**config.mk**
```make
export PLATFORM = ihp-sg13g2
export DESIGN_NAME = led_matrix_scan_ctrl
export DESIGN_NICKNAME = d
export VERILOG_FILES = /design/src/rtl/led_scan_pkg.sv /design/src/rtl/scan_tick_gen.sv /design/src/rtl/led_matrix_scan_ctrl.sv
export SDC_FILE = /design/constraint.sdc
export NUM_CORES = 1
export LEC_CHECK = 0
export CAP_MARGIN = 20
export CORE_MARGIN = 24
export CORE_UTILIZATION = 40
export CTS_BUF_LIST = sg13g2_buf_16
export DETAILED_ROUTE_END_ITERATION = 6
export DONT_BUFFER_PORTS = 1
export PLACE_DENSITY = 0.62
export SKIP_LAST_GASP = 1
export SLEW_MARGIN = 20
export SYNTH_ARGS = -nofsm -noshare
export SYNTH_HDL_FRONTEND = slang
export SYNTH_HIERARCHICAL = 1
export SYNTH_SLANG_ARGS = --single-unit
```
**constraint.sdc**
```tcl
create_clock -name clk_sys -period 14.6 [get_ports clk_sys]
set_clock_uncertainty 0.2 [all_clocks]
set_input_delay 1.46 -clock clk_sys [delete_from_list [all_inputs] [get_ports clk_sys]]
set_output_delay 1.46 -clock clk_sys [all_outputs]
set_load 0.05 [all_outputs]
```
**src/rtl/led_scan_pkg.sv**
```systemverilog
// Shared types and sizing helpers for the LED matrix column-scan driver.
package led_scan_pkg;

   typedef enum logic [1:0] {
      IDLE  = 2'd0,
      BLANK = 2'd1,
      LIT   = 2'd2
   } scan_state_e;

   function automatic int col_width(input int cols);
      return (cols > 1) ? $clog2(cols) : 1;
   endfunction

   function automatic int slot_len(input int blank_ticks, input int bright_w);
      return blank_ticks + (1 << bright_w) - 1;
   endfunction

endpackage

```
**src/rtl/scan_tick_gen.sv**
```systemverilog
// Clock-enable prescaler: one-cycle tick every TICK_DIV cycles while enabled.
module scan_tick_gen #(
   parameter int TICK_DIV = 3125
)(
   input  logic clk_sys,
   input  logic rst,
   input  logic enable,
   output logic tick
);

   localparam int CNT_W = (TICK_DIV > 1) ? $clog2(TICK_DIV) : 1;

   logic [CNT_W-1:0] cnt_q;
   logic [CNT_W-1:0] cnt_d;

   assign tick  = enable && (cnt_q == CNT_W'(TICK_DIV - 1));
   assign cnt_d = (!enable || tick) ? '0 : cnt_q + CNT_W'(1);

   always_ff @(posedge clk_sys or posedge rst) begin
      if (rst) cnt_q <= '0;
      else     cnt_q <= cnt_d;
   end

endmodule

```
**src/rtl/led_matrix_scan_ctrl.sv**
```systemverilog
// Column-scan LED matrix driver: double-buffered frame, per-column blanking,
// PWM brightness and row flip, paced by a clock-enable scan tick.
module led_matrix_scan_ctrl
   import led_scan_pkg::*;
#(
   parameter int ROWS        = 16,
   parameter int COLS        = 16,
   parameter int TICK_DIV    = 3125,
   parameter int BRIGHT_W    = 4,
   parameter int BLANK_TICKS = 1
)(
   input  logic                     clk_sys,
   input  logic                     rst,
   input  logic                     enable,
   input  logic [ROWS*COLS-1:0]     frame_in,
   input  logic                     frame_load,
   output logic                     frame_ack,
   input  logic [BRIGHT_W-1:0]      brightness,
   input  logic                     flip_v,
   output logic [ROWS-1:0]          data_col,
   output logic [$clog2(COLS)-1:0]  curr_col,
   output logic                     frame_start
);

   localparam int COL_W  = col_width(COLS);
   localparam int SLOT   = slot_len(BLANK_TICKS, BRIGHT_W);
   localparam int SLOT_W = (SLOT > 1) ? $clog2(SLOT) : 1;

   scan_state_e         state_q;
   logic [SLOT_W-1:0]   slot_q;
   logic [COL_W-1:0]    col_q;
   logic                start_q;
   logic [ROWS*COLS-1:0] active_q;
   logic [ROWS*COLS-1:0] pending_q;
   logic                pending_valid_q;
   logic [ROWS-1:0]     data_col_q;
   logic [ROWS-1:0]     data_col_d;
   logic [COL_W-1:0]    curr_col_q;
   logic [COL_W-1:0]    curr_col_d;
   logic                frame_start_q;
   logic                frame_ack_q;

   logic                run;
   logic                tick;
   logic                swap;
   logic                lit_on;
   logic [SLOT_W-1:0]   lit_idx;
   logic [COLS-1:0]     row_bits;
   logic [ROWS-1:0]     col_bits;
   logic [ROWS-1:0]     mapped;

   // The prescaler is held clear in IDLE so every slot, including the first, is full length.
   assign run = enable && (state_q != IDLE);

   scan_tick_gen #(
      .TICK_DIV (TICK_DIV)
   ) u_tick (
      .clk_sys (clk_sys),
      .rst     (rst),
      .enable  (run),
      .tick    (tick)
   );

   always_comb begin
      row_bits = '0;
      col_bits = '0;
      mapped   = '0;
      for (int r = 0; r < ROWS; r++) begin
         row_bits    = active_q[r*COLS +: COLS];
         col_bits[r] = row_bits[col_q];
      end
      for (int r = 0; r < ROWS; r++)
         mapped[r] = flip_v ? col_bits[ROWS-1-r] : col_bits[r];
   end

   assign lit_idx    = slot_q - SLOT_W'(BLANK_TICKS);
   assign lit_on     = 32'(lit_idx) < 32'(brightness);
   assign data_col_d = (enable && (state_q == LIT) && lit_on) ? mapped : '0;
   assign curr_col_d = enable ? col_q : '0;

   // Frame boundaries (start_q) trail the FSM by one cycle, lining the swap up with curr_col.
   assign swap = pending_valid_q && ((state_q == IDLE) || start_q);

   always_ff @(posedge clk_sys or posedge rst) begin
      if (rst) begin
         state_q       <= IDLE;
         slot_q        <= '0;
         col_q         <= '0;
         start_q       <= 1'b0;
         data_col_q    <= '0;
         curr_col_q    <= '0;
         frame_start_q <= 1'b0;
      end else begin
         data_col_q    <= data_col_d;
         curr_col_q    <= curr_col_d;
         frame_start_q <= enable && start_q;
         start_q       <= 1'b0;
         if (!enable) begin
            state_q <= IDLE;
            slot_q  <= '0;
            col_q   <= '0;
         end else begin
            case (state_q)
               IDLE: begin
                  state_q <= BLANK;
                  slot_q  <= '0;
                  col_q   <= '0;
                  start_q <= 1'b1;
               end
               default: begin
                  if (tick) begin
                     if (slot_q == SLOT_W'(SLOT - 1)) begin
                        slot_q  <= '0;
                        state_q <= BLANK;
                        if (col_q == COL_W'(COLS - 1)) begin
                           col_q   <= '0;
                           start_q <= 1'b1;
                        end else begin
                           col_q <= col_q + COL_W'(1);
                        end
                     end else begin
                        slot_q  <= slot_q + SLOT_W'(1);
                        state_q <= (32'(slot_q) + 32'd1 >= 32'(BLANK_TICKS)) ? LIT : BLANK;
                     end
                  end
               end
            endcase
         end
      end
   end

   // A load coinciding with a swap lands in pending while active takes the older frame.
   always_ff @(posedge clk_sys or posedge rst) begin
      if (rst) begin
         active_q        <= '0;
         pending_q       <= '0;
         pending_valid_q <= 1'b0;
         frame_ack_q     <= 1'b0;
      end else begin
         frame_ack_q <= swap;
         if (swap)
            active_q <= pending_q;
         if (frame_load) begin
            pending_q       <= frame_in;
            pending_valid_q <= 1'b1;
         end else if (swap) begin
            pending_valid_q <= 1'b0;
         end
      end
   end

   assign data_col    = data_col_q;
   assign curr_col    = curr_col_q;
   assign frame_start = frame_start_q;
   assign frame_ack   = frame_ack_q;

endmodule
```
==> results of run 1 <==
## registers in the layout, indices dropped and copies added, names as in the netlist
| signal | cells |
|---|---|
| active_q | 256 |
| col_q | 4 |
| curr_col | 4 |
| data_col | 16 |
| frame_ack | 1 |
| frame_start | 1 |
| pending_q | 256 |
| pending_valid_q | 1 |
| slot_q | 4 |
| start_q | 1 |
| state_q | 2 |
| u_tick/cnt_q | 12 |
## cell families (layout without fill, tap and decap cells)
family	after synthesis	in the layout	share of synthesized area, %
compound gates	57	57	1.32
buf+inv	132	305	4.09
mux	536	536	23.3
simple gates	417	417	8.27
xor+xnor	20	20	0.662
flops	558	558	62.4
## through the flow
| step | setup slack (ns) | total power [mW] |
|---|---|---|
| 6_report | 11.40 | 4.06 |
| 4_1_cts | 11.43 | 4.08 |
| 5_1_grt | 11.26 | 4.17 |
| 2_1_floorplan | 3.57 | 2.66 |
| 3_3_place_gp | 11.08 | 2.64 |
| 3_5_place_dp | 11.01 | 2.65 |
## final timing paths
kind | from | end | slack, ns | cells past startpoint
worst max-delay path | rst | active_q[208] | 11.40 | 8
worst min-delay path | start_q | frame_start | 0.10 | 1
worst max register to register | state_q[1] | active_q[213] | 11.92 | 11
worst min register to register | start_q | frame_start | 0.10 | 1
max in group clk_sys | enable | start_q | 11.76 | 9
min in group asynchronous | rst | u_tick/cnt_q[0] | 1.17 | 1
## cells in the final DEF (no fill, tap or decap), drive strengths merged, types with 24 or more instances in the layout
cell type,synthesis,layout
dfrbpq,558,558
o21ai,38,38
nor2,27,27
nand4,27,27
buf,122,294
mux4,24,24
mux2,512,512
nand2,105,105
nand3,100,100
nand2b,131,131
## cell type report
| type | instances | area, µm² |
|---|---|---|
| fillers | 5901 | 59600 |
| repair buffers | 197 | 1430 |
| clock buffers | 97 | 4400 |
| multi-input cells | 1030 | 14700 |
| clock inverters | 1 | 7.26 |
| inverters | 10 | 54.4 |
| flip-flops and latches | 558 | 27300 |
## power groups by stage
stage	Sequential [mW]	Clock [mW]	Combinational, mW
floorplan	2.44	0	0.222
global placement	2.39	0	0.249
detailed placement	2.39	0	0.253
CTS	2.38	1.44	0.256
global route	2.40	1.50	0.280
finish	2.38	1.43	0.250
## metal layers
metal | vias up | share of wire (%) | global-route usage [%] | routed length (µm)
Metal2 | 6110 | 51 | 16.9 | 41700
Metal1 | 6855 | - | - | -
Metal4 | 2 | 0.36 | 0 | 292
Metal5 | - | 0.017 | 0 | 14
Metal3 | 55 | 49 | 13.2 | 40200
==> flow_summary.html, run 1 <==
<table>
<tr><th>Metric</th><th>Value</th></tr>
<tr><th colspan="2">Outcome</th></tr>
<tr><td>Outcome</td><td>complete, but fails checks</td></tr>
<tr><td>Violated checks</td><td>max-fanout violations</td></tr>
<tr><th colspan="2">Route</th></tr>
<tr><td>Detailed-routing iteration count for the pre-antenna-repair pass</td><td>4</td></tr>
<tr><td>Average routed wire per standard cell</td><td>between 40 and 50 µm</td></tr>
<tr><td>Post-detailed-routing wire length</td><td>just over 80,000 µm</td></tr>
<tr><td>Number of remaining DRC errors</td><td>0</td></tr>
<tr><td>Count of routing violations after the opening detailed-route iteration</td><td>around 470</td></tr>
<tr><td>Vias after detailed routing</td><td>~13,000</td></tr>
<tr><td>Number of vias per cell</td><td>between 6 and 7</td></tr>
<tr><td>Count of nets left with antenna violations after detail routing</td><td>0</td></tr>
<tr><th colspan="2">Final layout</th></tr>
<tr><td>Final cell count without fillers</td><td>between 1,500 and 2,000</td></tr>
<tr><td>Fraction of final layout cells with drive strength greater than 1</td><td>under 10%</td></tr>
<tr><td>Antenna diode count</td><td>0</td></tr>
<tr><td>Non-Filler Cell Area, Final</td><td>between 40,000 and 50,000 µm²</td></tr>
<tr><td>Final core occ</td><td>between 40% and 50%</td></tr>
<tr><td>Layout overhead on the synthesized area</td><td>9.35%</td></tr>
<tr><td>Final Net Count</td><td>2,149</td></tr>
<tr><th colspan="2">CTS</th></tr>
<tr><td>Skew-Pair Late Insertion Delay</td><td>roughly 0.34 ns</td></tr>
<tr><td>Clock-pin slew on the worst setup and hold paths</td><td>0.02 ns</td></tr>
<tr><td>Inserted Clock Buffers</td><td>87</td></tr>
<tr><td>TritonCTS sink count</td><td>roughly 560</td></tr>
<tr><td>Postcts setup bufs</td><td>0</td></tr>
<tr><td>Total number of H-tree levels</td><td>4</td></tr>
<tr><td>Hold_buf cts</td><td>0</td></tr>
<tr><td>Clock tree from TritonCTS</td><td>built</td></tr>
<tr><td>Gates resized, CTS repair</td><td>0</td></tr>
<tr><td>Max Buffers Root-to-Sink</td><td>3</td></tr>
<tr><td>Clock Root Buffer</td><td>sg13g2_buf_16</td></tr>
<tr><th colspan="2">Logic synthesis</th></tr>
<tr><td>Post-synthesis instance area</td><td>about 44,000 µm²</td></tr>
<tr><td>Cell type with the largest total area after synthesis</td><td>sg13g2_dfrbpq_1</td></tr>
<tr><td>Synth Register Bits</td><td>558</td></tr>
<tr><td>Most instantiated cells after synthesis</td><td>sg13g2_dfrbpq_1 (558), sg13g2_mux2_1 (512), sg13g2_nand2b_1 (131)</td></tr>
<tr><td>Post-Synthesis Cells</td><td>between 1,500 and 2,000</td></tr>
<tr><td>Part of the Yosys area used for sequential elements</td><td>between 60% and 70%</td></tr>
<tr><td>Most repeated cell in the gate-level netlist after synthesis</td><td>sg13g2_dfrbpq_1</td></tr>
<tr><td>Post-synthesis average cell area</td><td>25.5 µm²</td></tr>
<tr><td>Top cells by area, synth</td><td>sg13g2_dfrbpq_1 (62%), sg13g2_mux2_1 (21%), sg13g2_nand2b_1 (2.7%)</td></tr>
<tr><td>Most used flip-flop cell after synthesis</td><td>sg13g2_dfrbpq_1</td></tr>
<tr><td>Proportion of netlist area held by the largest area contributor</td><td>between 60% and 70%</td></tr>
<tr><td>Net count after synthesis</td><td>1,985</td></tr>
<tr><td>Unique cell type count in the Yosys netlist</td><td>30</td></tr>
<tr><td>Number of warnings reported in the yosys synthesis log</td><td>4</td></tr>
<tr><th colspan="2">Global routing</th></tr>
<tr><td>Initial antenna violation count</td><td>1</td></tr>
<tr><td>Vias in the first global route</td><td>about 15,000</td></tr>
<tr><td>First-pass GRT wire length</td><td>between 100,000 and 150,000 µm</td></tr>
<tr><td>Overall track demand over capacity in global routing</td><td>under 10%</td></tr>
<tr><td>Sum of overflow across all layers after global routing</td><td>0</td></tr>
<tr><td>Largest net degree at the start of global routing</td><td>approximately 260</td></tr>
<tr><th colspan="2">Placement</th></tr>
<tr><td>Placed Area</td><td>between 40,000 and 50,000 µm²</td></tr>
<tr><td>Placer congestion estimate</td><td>roughly 0.54</td></tr>
<tr><td>Placed cells</td><td>approximately 1,800</td></tr>
<tr><td>Number of input and output port buffers inserted</td><td>0</td></tr>
<tr><td>DPL Wire Length</td><td>around 63,000 µm</td></tr>
<tr><th colspan="2">STA</th></tr>
<tr><td>Final setup violation count</td><td>0</td></tr>
<tr><td>Fin. Hold Viols</td><td>0</td></tr>
<tr><td>Period minus WS final</td><td>~3.2 ns</td></tr>
<tr><td>Transition time at the pin with the least slew margin</td><td>0.489 ns</td></tr>
<tr><td>Final max-slew violation count</td><td>0</td></tr>
<tr><td>Unrepaired setup endpoints after global routing</td><td>false</td></tr>
<tr><td>Final TNS setup</td><td>0 ns</td></tr>
<tr><td>Maximum frequency from static timing analysis</td><td>312 MHz</td></tr>
<tr><td>Pins over their fanout limit</td><td>1</td></tr>
<tr><td>Fin Hold WS</td><td>about 0.1 ns</td></tr>
<tr><td>Share of the clock period used by the worst path after layout</td><td>about 22%</td></tr>
<tr><td>Normalized max-slew margin</td><td>approximately four fifths</td></tr>
<tr><th colspan="2">Worst setup path</th></tr>
<tr><td>Most common cell type on the critical path</td><td>sg13g2_buf_1</td></tr>
<tr><td>Critical Setup Path Class</td><td>input port to async pin</td></tr>
<tr><td>CP max stage cell</td><td>sg13g2_buf_1</td></tr>
<tr><td>CP endpoint kind</td><td>async pin</td></tr>
<tr><td>Data arrival at the endpoint of the critical path</td><td>about 3.2 ns</td></tr>
<tr><td>Buffers and inverters on the worst path</td><td>8</td></tr>
<tr><td>Worst path required time</td><td>14.55 ns</td></tr>
<tr><td>Slowest cell delay on critical path</td><td>between 0.2 and 0.3 ns</td></tr>
<tr><td>Top Family by Delay on Critical Path</td><td>buffers and inverters</td></tr>
<tr><td>Cell chain of the critical path</td><td>inv_1, buf_1, buf_1, buf_1, buf_1, buf_1, buf_1, buf_1</td></tr>
<tr><td>Highest fanout seen on the critical path</td><td>8</td></tr>
<tr><td>Critical Path Source Type</td><td>input port</td></tr>
<tr><th colspan="2">Die</th></tr>
<tr><td>Tap cells</td><td>0</td></tr>
<tr><td>Number of I/O pins</td><td>roughly 290</td></tr>
<tr><td>Core Footprint</td><td>between 100,000 and 150,000 µm²</td></tr>
<tr><td>Effective utilization at floorplan</td><td>between 40% and 50%</td></tr>
<tr><td>Floorplan row count</td><td>86</td></tr>
<tr><td>Die outline area</td><td>between 100,000 and 150,000 µm²</td></tr>
<tr><td>Die boundary width</td><td>approximately 380 µm</td></tr>
<tr><td>Die Height</td><td>~380 µm</td></tr>
<tr><th colspan="2">Power and ir drop</th></tr>
<tr><td>Internal cell power</td><td>about 3.4 mW</td></tr>
<tr><td>Clock Power Share</td><td>about a third</td></tr>
<tr><td>Sequential power share</td><td>between 50% and 60%</td></tr>
<tr><td>Switching power share of the total</td><td>between 10% and 20%</td></tr>
<tr><td>Maximum ir drop on the vdd rail</td><td>approximately 1.2 mV</td></tr>
<tr><td>Switching power</td><td>627 µW</td></tr>
<tr><td>Leakage component of the power</td><td>approximately 4100 nW</td></tr>
<tr><td>Combinational power share</td><td>6.2%</td></tr>
<tr><td>Power density relative to cell area</td><td>roughly 85 nW/µm²</td></tr>
<tr><th colspan="2">Worst hold path</th></tr>
<tr><td>Worst hold path type</td><td>flop to flop</td></tr>
<tr><th colspan="2">Flow run</th></tr>
<tr><td>Number of maximum-capacitance constraint violations</td><td>0</td></tr>
</table>
No activity file was read; power rests on OpenSTA's default activity.
==> inputs of run 2 (changes only) <==
==> constraint.sdc (replaced) <==
create_clock -name clk_sys -period 3.15 [get_ports clk_sys]
set_clock_uncertainty 0.2 [all_clocks]
set_input_delay 0.315 -clock clk_sys [delete_from_list [all_inputs] [get_ports clk_sys]]
set_output_delay 0.315 -clock clk_sys [all_outputs]
set_load 0.05 [all_outputs]
==> run 2 against run 1 <==
First-iteration DRC count rose by 24%; combinational power grew to 5.6 times the previous value; the run ends with negative hold slack, max-fanout violations unresolved; global-route usage rose by 0.28 points; clock power rose to 4.6 times the previous value; register-to-register slack worse by 11 ns; sequential share of layout area fell by 4.9 points; critical endpoint is now start_q; die area stayed put; setup slack got worse by 11 ns; count of clock-buffer cells in the layout unchanged; routed wire length grew 3.9%; flip-flop and latch count did not move; total power rose to 4.7 times the previous value.
==> flow_summary.html, run 2 (same netlist as run 1, synthesis figures left out) <==
<table>
<tr><th>Metric</th><th>Value</th></tr>
<tr><th colspan="2">Worst setup path</th></tr>
<tr><td>CP endpoint kind</td><td>flop</td></tr>
<tr><td>Worst path required time</td><td>3.17 ns (-11.38 ns)</td></tr>
<tr><td>Critical Path Source Type</td><td>input port</td></tr>
<tr><td>Data arrival at the endpoint of the critical path</td><td>2.34 ns (-0.82 ns)</td></tr>
<tr><td>Critical Setup Path Class</td><td>input port to flop</td></tr>
<tr><td>Highest fanout seen on the critical path</td><td>8 (unchanged)</td></tr>
<tr><td>Startpoint of the worst setup timing path</td><td>enable</td></tr>
<tr><td>Launching point of the worst reg2reg path</td><td>col_q[0]</td></tr>
<tr><th colspan="2">STA</th></tr>
<tr><td>Maximum frequency from static timing analysis</td><td>roughly 430 MHz</td></tr>
<tr><td>Share of the clock period used by the worst path after layout</td><td>73.8%</td></tr>
<tr><td>Final TNS setup</td><td>0 ns (unchanged)</td></tr>
<tr><td>Normalized max-slew margin</td><td>74.5% (-6.0 points)</td></tr>
<tr><td>Pins over their fanout limit</td><td>1 (unchanged)</td></tr>
<tr><td>Transition time at the pin with the least slew margin</td><td>0.639 ns (+0.151 ns)</td></tr>
<tr><td>Fin. Hold Viols</td><td>1 (+1)</td></tr>
<tr><td>Period minus WS final</td><td>between 2 and 2.5 ns</td></tr>
<tr><td>Final setup violation count</td><td>0 (unchanged)</td></tr>
<tr><td>Fin Hold WS</td><td>-0.0229 ns (-0.124 ns)</td></tr>
<tr><td>Final max-slew violation count</td><td>0 (unchanged)</td></tr>
<tr><td>Unrepaired setup endpoints after global routing</td><td>false</td></tr>
<tr><th colspan="2">Route</th></tr>
<tr><td>Number of remaining DRC errors</td><td>0 (unchanged)</td></tr>
<tr><td>Average routed wire per standard cell</td><td>39.2 µm (-9.7%)</td></tr>
<tr><td>Metal2 wire length</td><td>42,900 µm (+2.8%)</td></tr>
<tr><td>Max layer used</td><td>Metal5</td></tr>
<tr><td>Count of nets left with antenna violations after detail routing</td><td>0 (unchanged)</td></tr>
<tr><td>Wire length on Metal4</td><td>984 µm (+240%)</td></tr>
<tr><td>Detailed-routing iteration count for the pre-antenna-repair pass</td><td>4 (unchanged)</td></tr>
<tr><td>Number of vias per cell</td><td>6.51 (-5.4%)</td></tr>
<tr><td>Post-detailed-routing wire length</td><td>85,400 µm (+3.9%)</td></tr>
<tr><td>Detailed-routed wire length on Metal3</td><td>41,500 µm (+3.1%)</td></tr>
<tr><td>Vias after detailed routing</td><td>14,200 (+8.9%)</td></tr>
<tr><td>Count of routing violations after the opening detailed-route iteration</td><td>576 (+24%)</td></tr>
<tr><th colspan="2">CTS</th></tr>
<tr><td>Clock-pin slew on the worst setup and hold paths</td><td>0.02 ns (about the same)</td></tr>
<tr><td>Clock tree from TritonCTS</td><td>built</td></tr>
<tr><td>Hold_buf cts</td><td>262 (+262)</td></tr>
<tr><td>Inserted Clock Buffers</td><td>87 (unchanged)</td></tr>
<tr><td>Gates resized, CTS repair</td><td>0 (unchanged)</td></tr>
<tr><td>Skew-Pair Late Insertion Delay</td><td>0.34 ns (about the same)</td></tr>
<tr><td>Postcts setup bufs</td><td>0 (unchanged)</td></tr>
<tr><td>Total number of H-tree levels</td><td>4 (unchanged)</td></tr>
<tr><td>Max Buffers Root-to-Sink</td><td>3 (unchanged)</td></tr>
<tr><td>Clock Root Buffer</td><td>sg13g2_buf_16</td></tr>
<tr><td>TritonCTS sink count</td><td>558 (unchanged)</td></tr>
<tr><th colspan="2">Final layout</th></tr>
<tr><td>Non-Filler Cell Area, Final</td><td>52,400 µm² (+9.4%)</td></tr>
<tr><td>Fraction of final layout cells with drive strength greater than 1</td><td>5.74% (-0.072 points)</td></tr>
<tr><td>Filler cell count</td><td>5,544 (-6.0%)</td></tr>
<tr><td>Layout overhead on the synthesized area</td><td>19.6%</td></tr>
<tr><td>Final Net Count</td><td>2,434 (+13%)</td></tr>
<tr><td>Most frequent cells in the layout</td><td>sg13g2_dfrbpq_1 (558), sg13g2_mux2_1 (512), sg13g2_dlygate4sd3_1 (264), sg13g2_buf_1 (204), sg13g2_nand2b_1 (131)</td></tr>
<tr><td>Most common cell after layout, fill and taps aside</td><td>sg13g2_dfrbpq_1</td></tr>
<tr><td>Final core occ</td><td>48.8% (+4.2 points)</td></tr>
<tr><td>Antenna diode count</td><td>0 (unchanged)</td></tr>
<tr><th colspan="2">Placement</th></tr>
<tr><td>Placer congestion estimate</td><td>0.547 (+0.57%)</td></tr>
<tr><td>Placed Area</td><td>43,700 µm² (+0.39%)</td></tr>
<tr><td>DPL Wire Length</td><td>63,500 µm (+1.1%)</td></tr>
<tr><td>Number of input and output port buffers inserted</td><td>0 (unchanged)</td></tr>
<tr><th colspan="2">Worst hold path</th></tr>
<tr><td>Worst hold path type</td><td>input port to flop</td></tr>
<tr><td>Start point of the worst hold path</td><td>frame_load</td></tr>
<tr><th colspan="2">Die</th></tr>
<tr><td>Die Height</td><td>379 µm (unchanged)</td></tr>
<tr><td>Tap cells</td><td>0 (unchanged)</td></tr>
<tr><td>Floorplan row count</td><td>86 (unchanged)</td></tr>
<tr><td>Die outline area</td><td>144,000 µm² (unchanged)</td></tr>
<tr><td>Number of I/O pins</td><td>287 (unchanged)</td></tr>
<tr><td>Die boundary width</td><td>379 µm (unchanged)</td></tr>
<tr><td>Core Footprint</td><td>108,000 µm² (unchanged)</td></tr>
<tr><td>Effective utilization at floorplan</td><td>40.8% (unchanged)</td></tr>
<tr><th colspan="2">Power and ir drop</th></tr>
<tr><td>Maximum ir drop on the vdd rail</td><td>7.81 mV (+550%)</td></tr>
<tr><td>Power density relative to cell area</td><td>364 nW/µm² (+330%)</td></tr>
<tr><td>Leakage component of the power</td><td>3930 nW (-4.2%)</td></tr>
<tr><th colspan="2">Outcome</th></tr>
<tr><td>Outcome</td><td>complete, but fails checks</td></tr>
<tr><td>Violated checks</td><td>negative hold slack, max-fanout violations</td></tr>
<tr><th colspan="2">Global routing</th></tr>
<tr><td>Vias in the first global route</td><td>15,900 (+7.8%)</td></tr>
<tr><td>Overall track demand over capacity in global routing</td><td>7.73% (+0.28 points)</td></tr>
<tr><td>Initial antenna violation count</td><td>4 (+3)</td></tr>
<tr><td>First-pass GRT wire length</td><td>125,000 µm (+4.7%)</td></tr>
<tr><td>Largest net degree at the start of global routing</td><td>258 (unchanged)</td></tr>
<tr><td>Sum of overflow across all layers after global routing</td><td>0 (unchanged)</td></tr>
<tr><th colspan="2">Flow run</th></tr>
<tr><td>Number of maximum-capacitance constraint violations</td><td>0 (unchanged)</td></tr>
</table>
run 2: changes by cell type in the layout (fill, tap and decap cells not counted), sizes merged:
cell | before | now
dlygate4sd3 | 0 | 264
buf | 294 | 315
run 2: worst max-delay path: stages:
cell                  delay, ns
sg13g2_dlygate4sd3_1       0.47
sg13g2_nand2_1             0.21
sg13g2_inv_1               0.09
sg13g2_inv_1               0.05
sg13g2_nor3_1              0.32
sg13g2_and4_2              0.28
sg13g2_and2_1              0.17
sg13g2_nand4_1             0.19
sg13g2_o21ai_1             0.14
sg13g2_and2_1              0.11
run 2: routing by layer:
layer   vias up  GRT usage, %
Metal3      159          13.7
Metal4       10       0.00293
Metal5        -             0
Metal2     6598          17.6
Metal1     7411             -
run 2: final timing paths:
| check | endpoint | slack, ns | cells past startpoint |
|---|---|---|---|
| max in group asynchronous | pending_q[199] | 1.80 | 5 |
| worst max register to register | data_col[10] | 0.93 | 7 |
| min in group asynchronous | pending_q[91] | 0.09 | 2 |
| worst max-delay path | start_q | 0.83 | 10 |
| worst min-delay path | pending_q[220] | -0.02 | 1 |
| worst min register to register | active_q[34] | 0.10 | 1 |
run 2: layout make-up:
type                       instances  area (µm²)  area share [%]
multi-input combinational       1030       14700            28.0
inverter                          10        59.9           0.114
sequential                       558       27300            52.1
timing repair buffer             482        5920            11.3
clock buffer                      97        4400            8.39
clock inverter                     1        7.26          0.0138
run 2: metrics by stage:
step	hold WS (ns)	power (mW)	setup slack (ns)	cells
2_1_floorplan	0.0731	12.0	0.0886	1720
3_3_place_gp	0.104	12.3	0.862	1814
3_5_place_dp	0.104	12.3	0.843	1814
4_1_cts	0.00291	19.2	0.814	2174
5_1_grt	0.00320	19.6	0.700	2178
6_report	-0.0229	19.1	0.826	2178
run 2: power breakdown:
part           switching [mW]  total, mW  internal [mW]
Combinational           0.467       1.40          0.933
Sequential              0.381       11.0           10.7
Clock                    2.14       6.61           4.47
==> inputs of run 3 (changes only) <==
==> constraint.sdc (replaced) <==
create_clock -name clk_sys -period 2.3 [get_ports clk_sys]
set_clock_uncertainty 0.2 [all_clocks]
set_input_delay 0.23 -clock clk_sys [delete_from_list [all_inputs] [get_ports clk_sys]]
set_output_delay 0.23 -clock clk_sys [all_outputs]
set_load 0.05 [all_outputs]
==> run 3 against run 2 <==
The flow still finishes with violations (negative hold slack, max-fanout violations); combinational power up 41%; cell count up 1.9%; design area up 1.2%; critical path type unchanged.
==> flow_summary.html, run 3 (same netlist as run 1, synthesis figures left out) <==
<table>
<tr><th>Metric</th><th>Value</th></tr>
<tr><th colspan="2">STA</th></tr>
<tr><td>Smallest setup slack after layout</td><td>0.342 ns (-0.484 ns)</td></tr>
<tr><td>Normalized max-slew margin</td><td>83.7% (+9.2 points)</td></tr>
<tr><td>Final max-slew violation count</td><td>0 (unchanged)</td></tr>
<tr><td>Final setup violation count</td><td>0 (unchanged)</td></tr>
<tr><td>Period minus WS final</td><td>around 2.0 ns</td></tr>
<tr><td>Fin. Hold Viols</td><td>55 (+54)</td></tr>
<tr><td>Pins over their fanout limit</td><td>1 (unchanged)</td></tr>
<tr><td>Final TNS setup</td><td>0 ns (unchanged)</td></tr>
<tr><td>Maximum frequency from static timing analysis</td><td>just over 500 MHz</td></tr>
<tr><td>Transition time at the pin with the least slew margin</td><td>0.409 ns (-0.230 ns)</td></tr>
<tr><td>Share of the clock period used by the worst path after layout</td><td>85.1%</td></tr>
<tr><td>Unrepaired setup endpoints after global routing</td><td>false</td></tr>
<tr><td>Fin Hold WS</td><td>-0.0479 ns (-0.0250 ns)</td></tr>
<tr><th colspan="2">Worst setup path</th></tr>
<tr><td>Data arrival at the endpoint of the critical path</td><td>1.96 ns (-0.38 ns)</td></tr>
<tr><td>Critical Setup Path Class</td><td>input port to flop</td></tr>
<tr><td>CP max stage cell</td><td>sg13g2_dlygate4sd3_1</td></tr>
<tr><td>Highest fanout seen on the critical path</td><td>8 (unchanged)</td></tr>
<tr><td>CP endpoint kind</td><td>flop</td></tr>
<tr><td>Slowest cell delay on critical path</td><td>0.49 ns (+0.02 ns)</td></tr>
<tr><td>Critical Path Source Type</td><td>input port</td></tr>
<tr><td>Cell chain of the critical path</td><td>dlygate4sd3_1, nand2_1, inv_1, inv_1, nor3_1, and4_2, and2_1, nand3_1, xor2_1, nor2_1</td></tr>
<tr><td>Buffers and inverters on the worst path</td><td>3 (unchanged)</td></tr>
<tr><td>Top Family by Delay on Critical Path</td><td>simple AND/OR/NAND/NOR gates</td></tr>
<tr><td>Most common cell type on the critical path</td><td>sg13g2_inv_1</td></tr>
<tr><td>Worst path required time</td><td>2.30 ns (-0.87 ns)</td></tr>
<tr><th colspan="2">Route</th></tr>
<tr><td>Post-detailed-routing wire length</td><td>86,100 µm (+0.82%)</td></tr>
<tr><td>Count of nets left with antenna violations after detail routing</td><td>0 (unchanged)</td></tr>
<tr><td>Count of routing violations after the opening detailed-route iteration</td><td>553 (-4.0%)</td></tr>
<tr><td>Number of remaining DRC errors</td><td>0 (unchanged)</td></tr>
<tr><td>Average routed wire per standard cell</td><td>38.8 µm (-1.0%)</td></tr>
<tr><td>Detailed-routing iteration count for the pre-antenna-repair pass</td><td>5 (+1)</td></tr>
<tr><td>Vias after detailed routing</td><td>14,200 (+0.41%)</td></tr>
<tr><td>Number of vias per cell</td><td>6.42 (-1.4%)</td></tr>
<tr><th colspan="2">Power and ir drop</th></tr>
<tr><td>Maximum ir drop on the vdd rail</td><td>6.06 mV (-22%)</td></tr>
<tr><td>Clock Power Share</td><td>34.7% (about the same)</td></tr>
<tr><td>Power Total</td><td>26.2 mW (+37%)</td></tr>
<tr><td>Switching power</td><td>4.13 mW (+38%)</td></tr>
<tr><td>Power density relative to cell area</td><td>494 nW/µm² (+36%)</td></tr>
<tr><td>Sequential power share</td><td>57.8% (-0.2 points)</td></tr>
<tr><td>Switching power share of the total</td><td>15.8% (+0.097 points)</td></tr>
<tr><td>Leakage component of the power</td><td>3900 nW (-0.75%)</td></tr>
<tr><td>Internal cell power</td><td>22.1 mW (+37%)</td></tr>
<tr><td>Combinational power share</td><td>7.6% (+0.2 points)</td></tr>
<tr><th colspan="2">Die</th></tr>
<tr><td>Die outline area</td><td>144,000 µm² (unchanged)</td></tr>
<tr><td>Die boundary width</td><td>379 µm (unchanged)</td></tr>
<tr><td>Core Footprint</td><td>108,000 µm² (unchanged)</td></tr>
<tr><td>Die Height</td><td>379 µm (unchanged)</td></tr>
<tr><td>Number of I/O pins</td><td>287 (unchanged)</td></tr>
<tr><td>Tap cells</td><td>0 (unchanged)</td></tr>
<tr><td>Effective utilization at floorplan</td><td>40.8% (unchanged)</td></tr>
<tr><td>Floorplan row count</td><td>86 (unchanged)</td></tr>
<tr><th colspan="2">Final layout</th></tr>
<tr><td>Fraction of final layout cells with drive strength greater than 1</td><td>6.13% (+0.39 points)</td></tr>
<tr><td>Most frequent cells in the layout</td><td>sg13g2_dfrbpq_1 (558), sg13g2_mux2_1 (512), sg13g2_dlygate4sd3_1 (290), sg13g2_buf_1 (208), sg13g2_nand2b_1 (131)</td></tr>
<tr><td>Layout overhead on the synthesized area</td><td>21.0%</td></tr>
<tr><td>Most common cell after layout, fill and taps aside</td><td>sg13g2_dfrbpq_1</td></tr>
<tr><td>Antenna diode count</td><td>0 (unchanged)</td></tr>
<tr><td>Final Net Count</td><td>2,475 (+1.7%)</td></tr>
<tr><th colspan="2">Placement</th></tr>
<tr><td>Placer congestion estimate</td><td>0.538 (-1.5%)</td></tr>
<tr><td>Number of input and output port buffers inserted</td><td>0 (unchanged)</td></tr>
<tr><td>Dpl ws</td><td>0.402 ns (-0.441 ns)</td></tr>
<tr><td>DPL Wire Length</td><td>63,400 µm (-0.13%)</td></tr>
<tr><th colspan="2">Worst hold path</th></tr>
<tr><td>Worst hold path type</td><td>input port to flop</td></tr>
<tr><th colspan="2">Global routing</th></tr>
<tr><td>First-pass GRT wire length</td><td>126,000 µm (+0.99%)</td></tr>
<tr><td>Vias in the first global route</td><td>16,200 (+1.7%)</td></tr>
<tr><td>Sum of overflow across all layers after global routing</td><td>0 (unchanged)</td></tr>
<tr><td>Largest net degree at the start of global routing</td><td>258 (unchanged)</td></tr>
<tr><td>Overall track demand over capacity in global routing</td><td>7.77% (+0.041 points)</td></tr>
<tr><td>Initial antenna violation count</td><td>2 (-2)</td></tr>
<tr><th colspan="2">CTS</th></tr>
<tr><td>TritonCTS sink count</td><td>558 (unchanged)</td></tr>
<tr><td>Skew-Pair Late Insertion Delay</td><td>0.35 ns (about the same)</td></tr>
<tr><td>Clock tree from TritonCTS</td><td>built</td></tr>
<tr><td>Clock-pin slew on the worst setup and hold paths</td><td>0.02 ns (about the same)</td></tr>
<tr><td>Clock Root Buffer</td><td>sg13g2_buf_16</td></tr>
<tr><td>Inserted Clock Buffers</td><td>87 (unchanged)</td></tr>
<tr><td>Max Buffers Root-to-Sink</td><td>3 (unchanged)</td></tr>
<tr><td>Total number of H-tree levels</td><td>4 (unchanged)</td></tr>
<tr><th colspan="2">Outcome</th></tr>
<tr><td>Outcome</td><td>complete, but fails checks</td></tr>
<tr><td>Violated checks</td><td>negative hold slack, max-fanout violations</td></tr>
<tr><th colspan="2">Flow run</th></tr>
<tr><td>Number of maximum-capacitance constraint violations</td><td>0 (unchanged)</td></tr>
</table>
-- run 3: power by group through the flow --
stage	clock network [mW]	logic (mW)	registers, mW
floorplan	0	1.41	15.0
global placement	0	1.59	15.2
detailed placement	0	1.62	15.2
CTS	9.14	2.01	15.2
global route	9.49	2.20	15.3
finish	9.08	1.98	15.1
-- run 3: timing repair --
action,CTS,global route
endpoints found under the hold margin,305,2
setup buffers,0,0
gates resized for setup,0,0
hold buffers,289,1
-- run 3: metal layers --
layer / routed length [µm] / part of all wire [%] / GRT usage, %
Metal4: 547 / 0.64 / 0
Metal3: 42000 / 49 / 13.9
Metal2: 43500 / 51 / 17.5
Metal5: 28 / 0.033 / 0
-- run 3: worst paths after layout --
kind                            start               to  slack (ns)  cells past startpoint
setup / recovery               enable         col_q[2]        0.34                     10
hold / removal             frame_load   pending_q[244]       -0.05                      1
setup reg to reg             col_q[2]     data_col[14]        0.40                      8
hold reg to reg               start_q      frame_start        0.10                      1
max in group asynchronous         rst    active_q[240]        0.77                      6
min in group asynchronous         rst  u_tick/cnt_q[7]        0.47                      2
-- run 3: final cells by class --
type	instances	area [µm²]
fill	5532	54500
sequential	558	27300
clock buffer	97	4400
inverter	10	67.1
timing repair buffer	523	6530
clock inverter	1	7.26
multi-input combinational	1030	14700
-- run 3: per-stage QoR --
step           std cells  util [%]  instance area (µm²)
2_1_floorplan       1720         -                43800
3_3_place_gp        1829      40.8                43900
3_5_place_dp        1829      40.8                43900
4_1_cts             2216      49.3                53000
5_1_grt             2219      49.3                53000
6_report            2219      49.3                53000
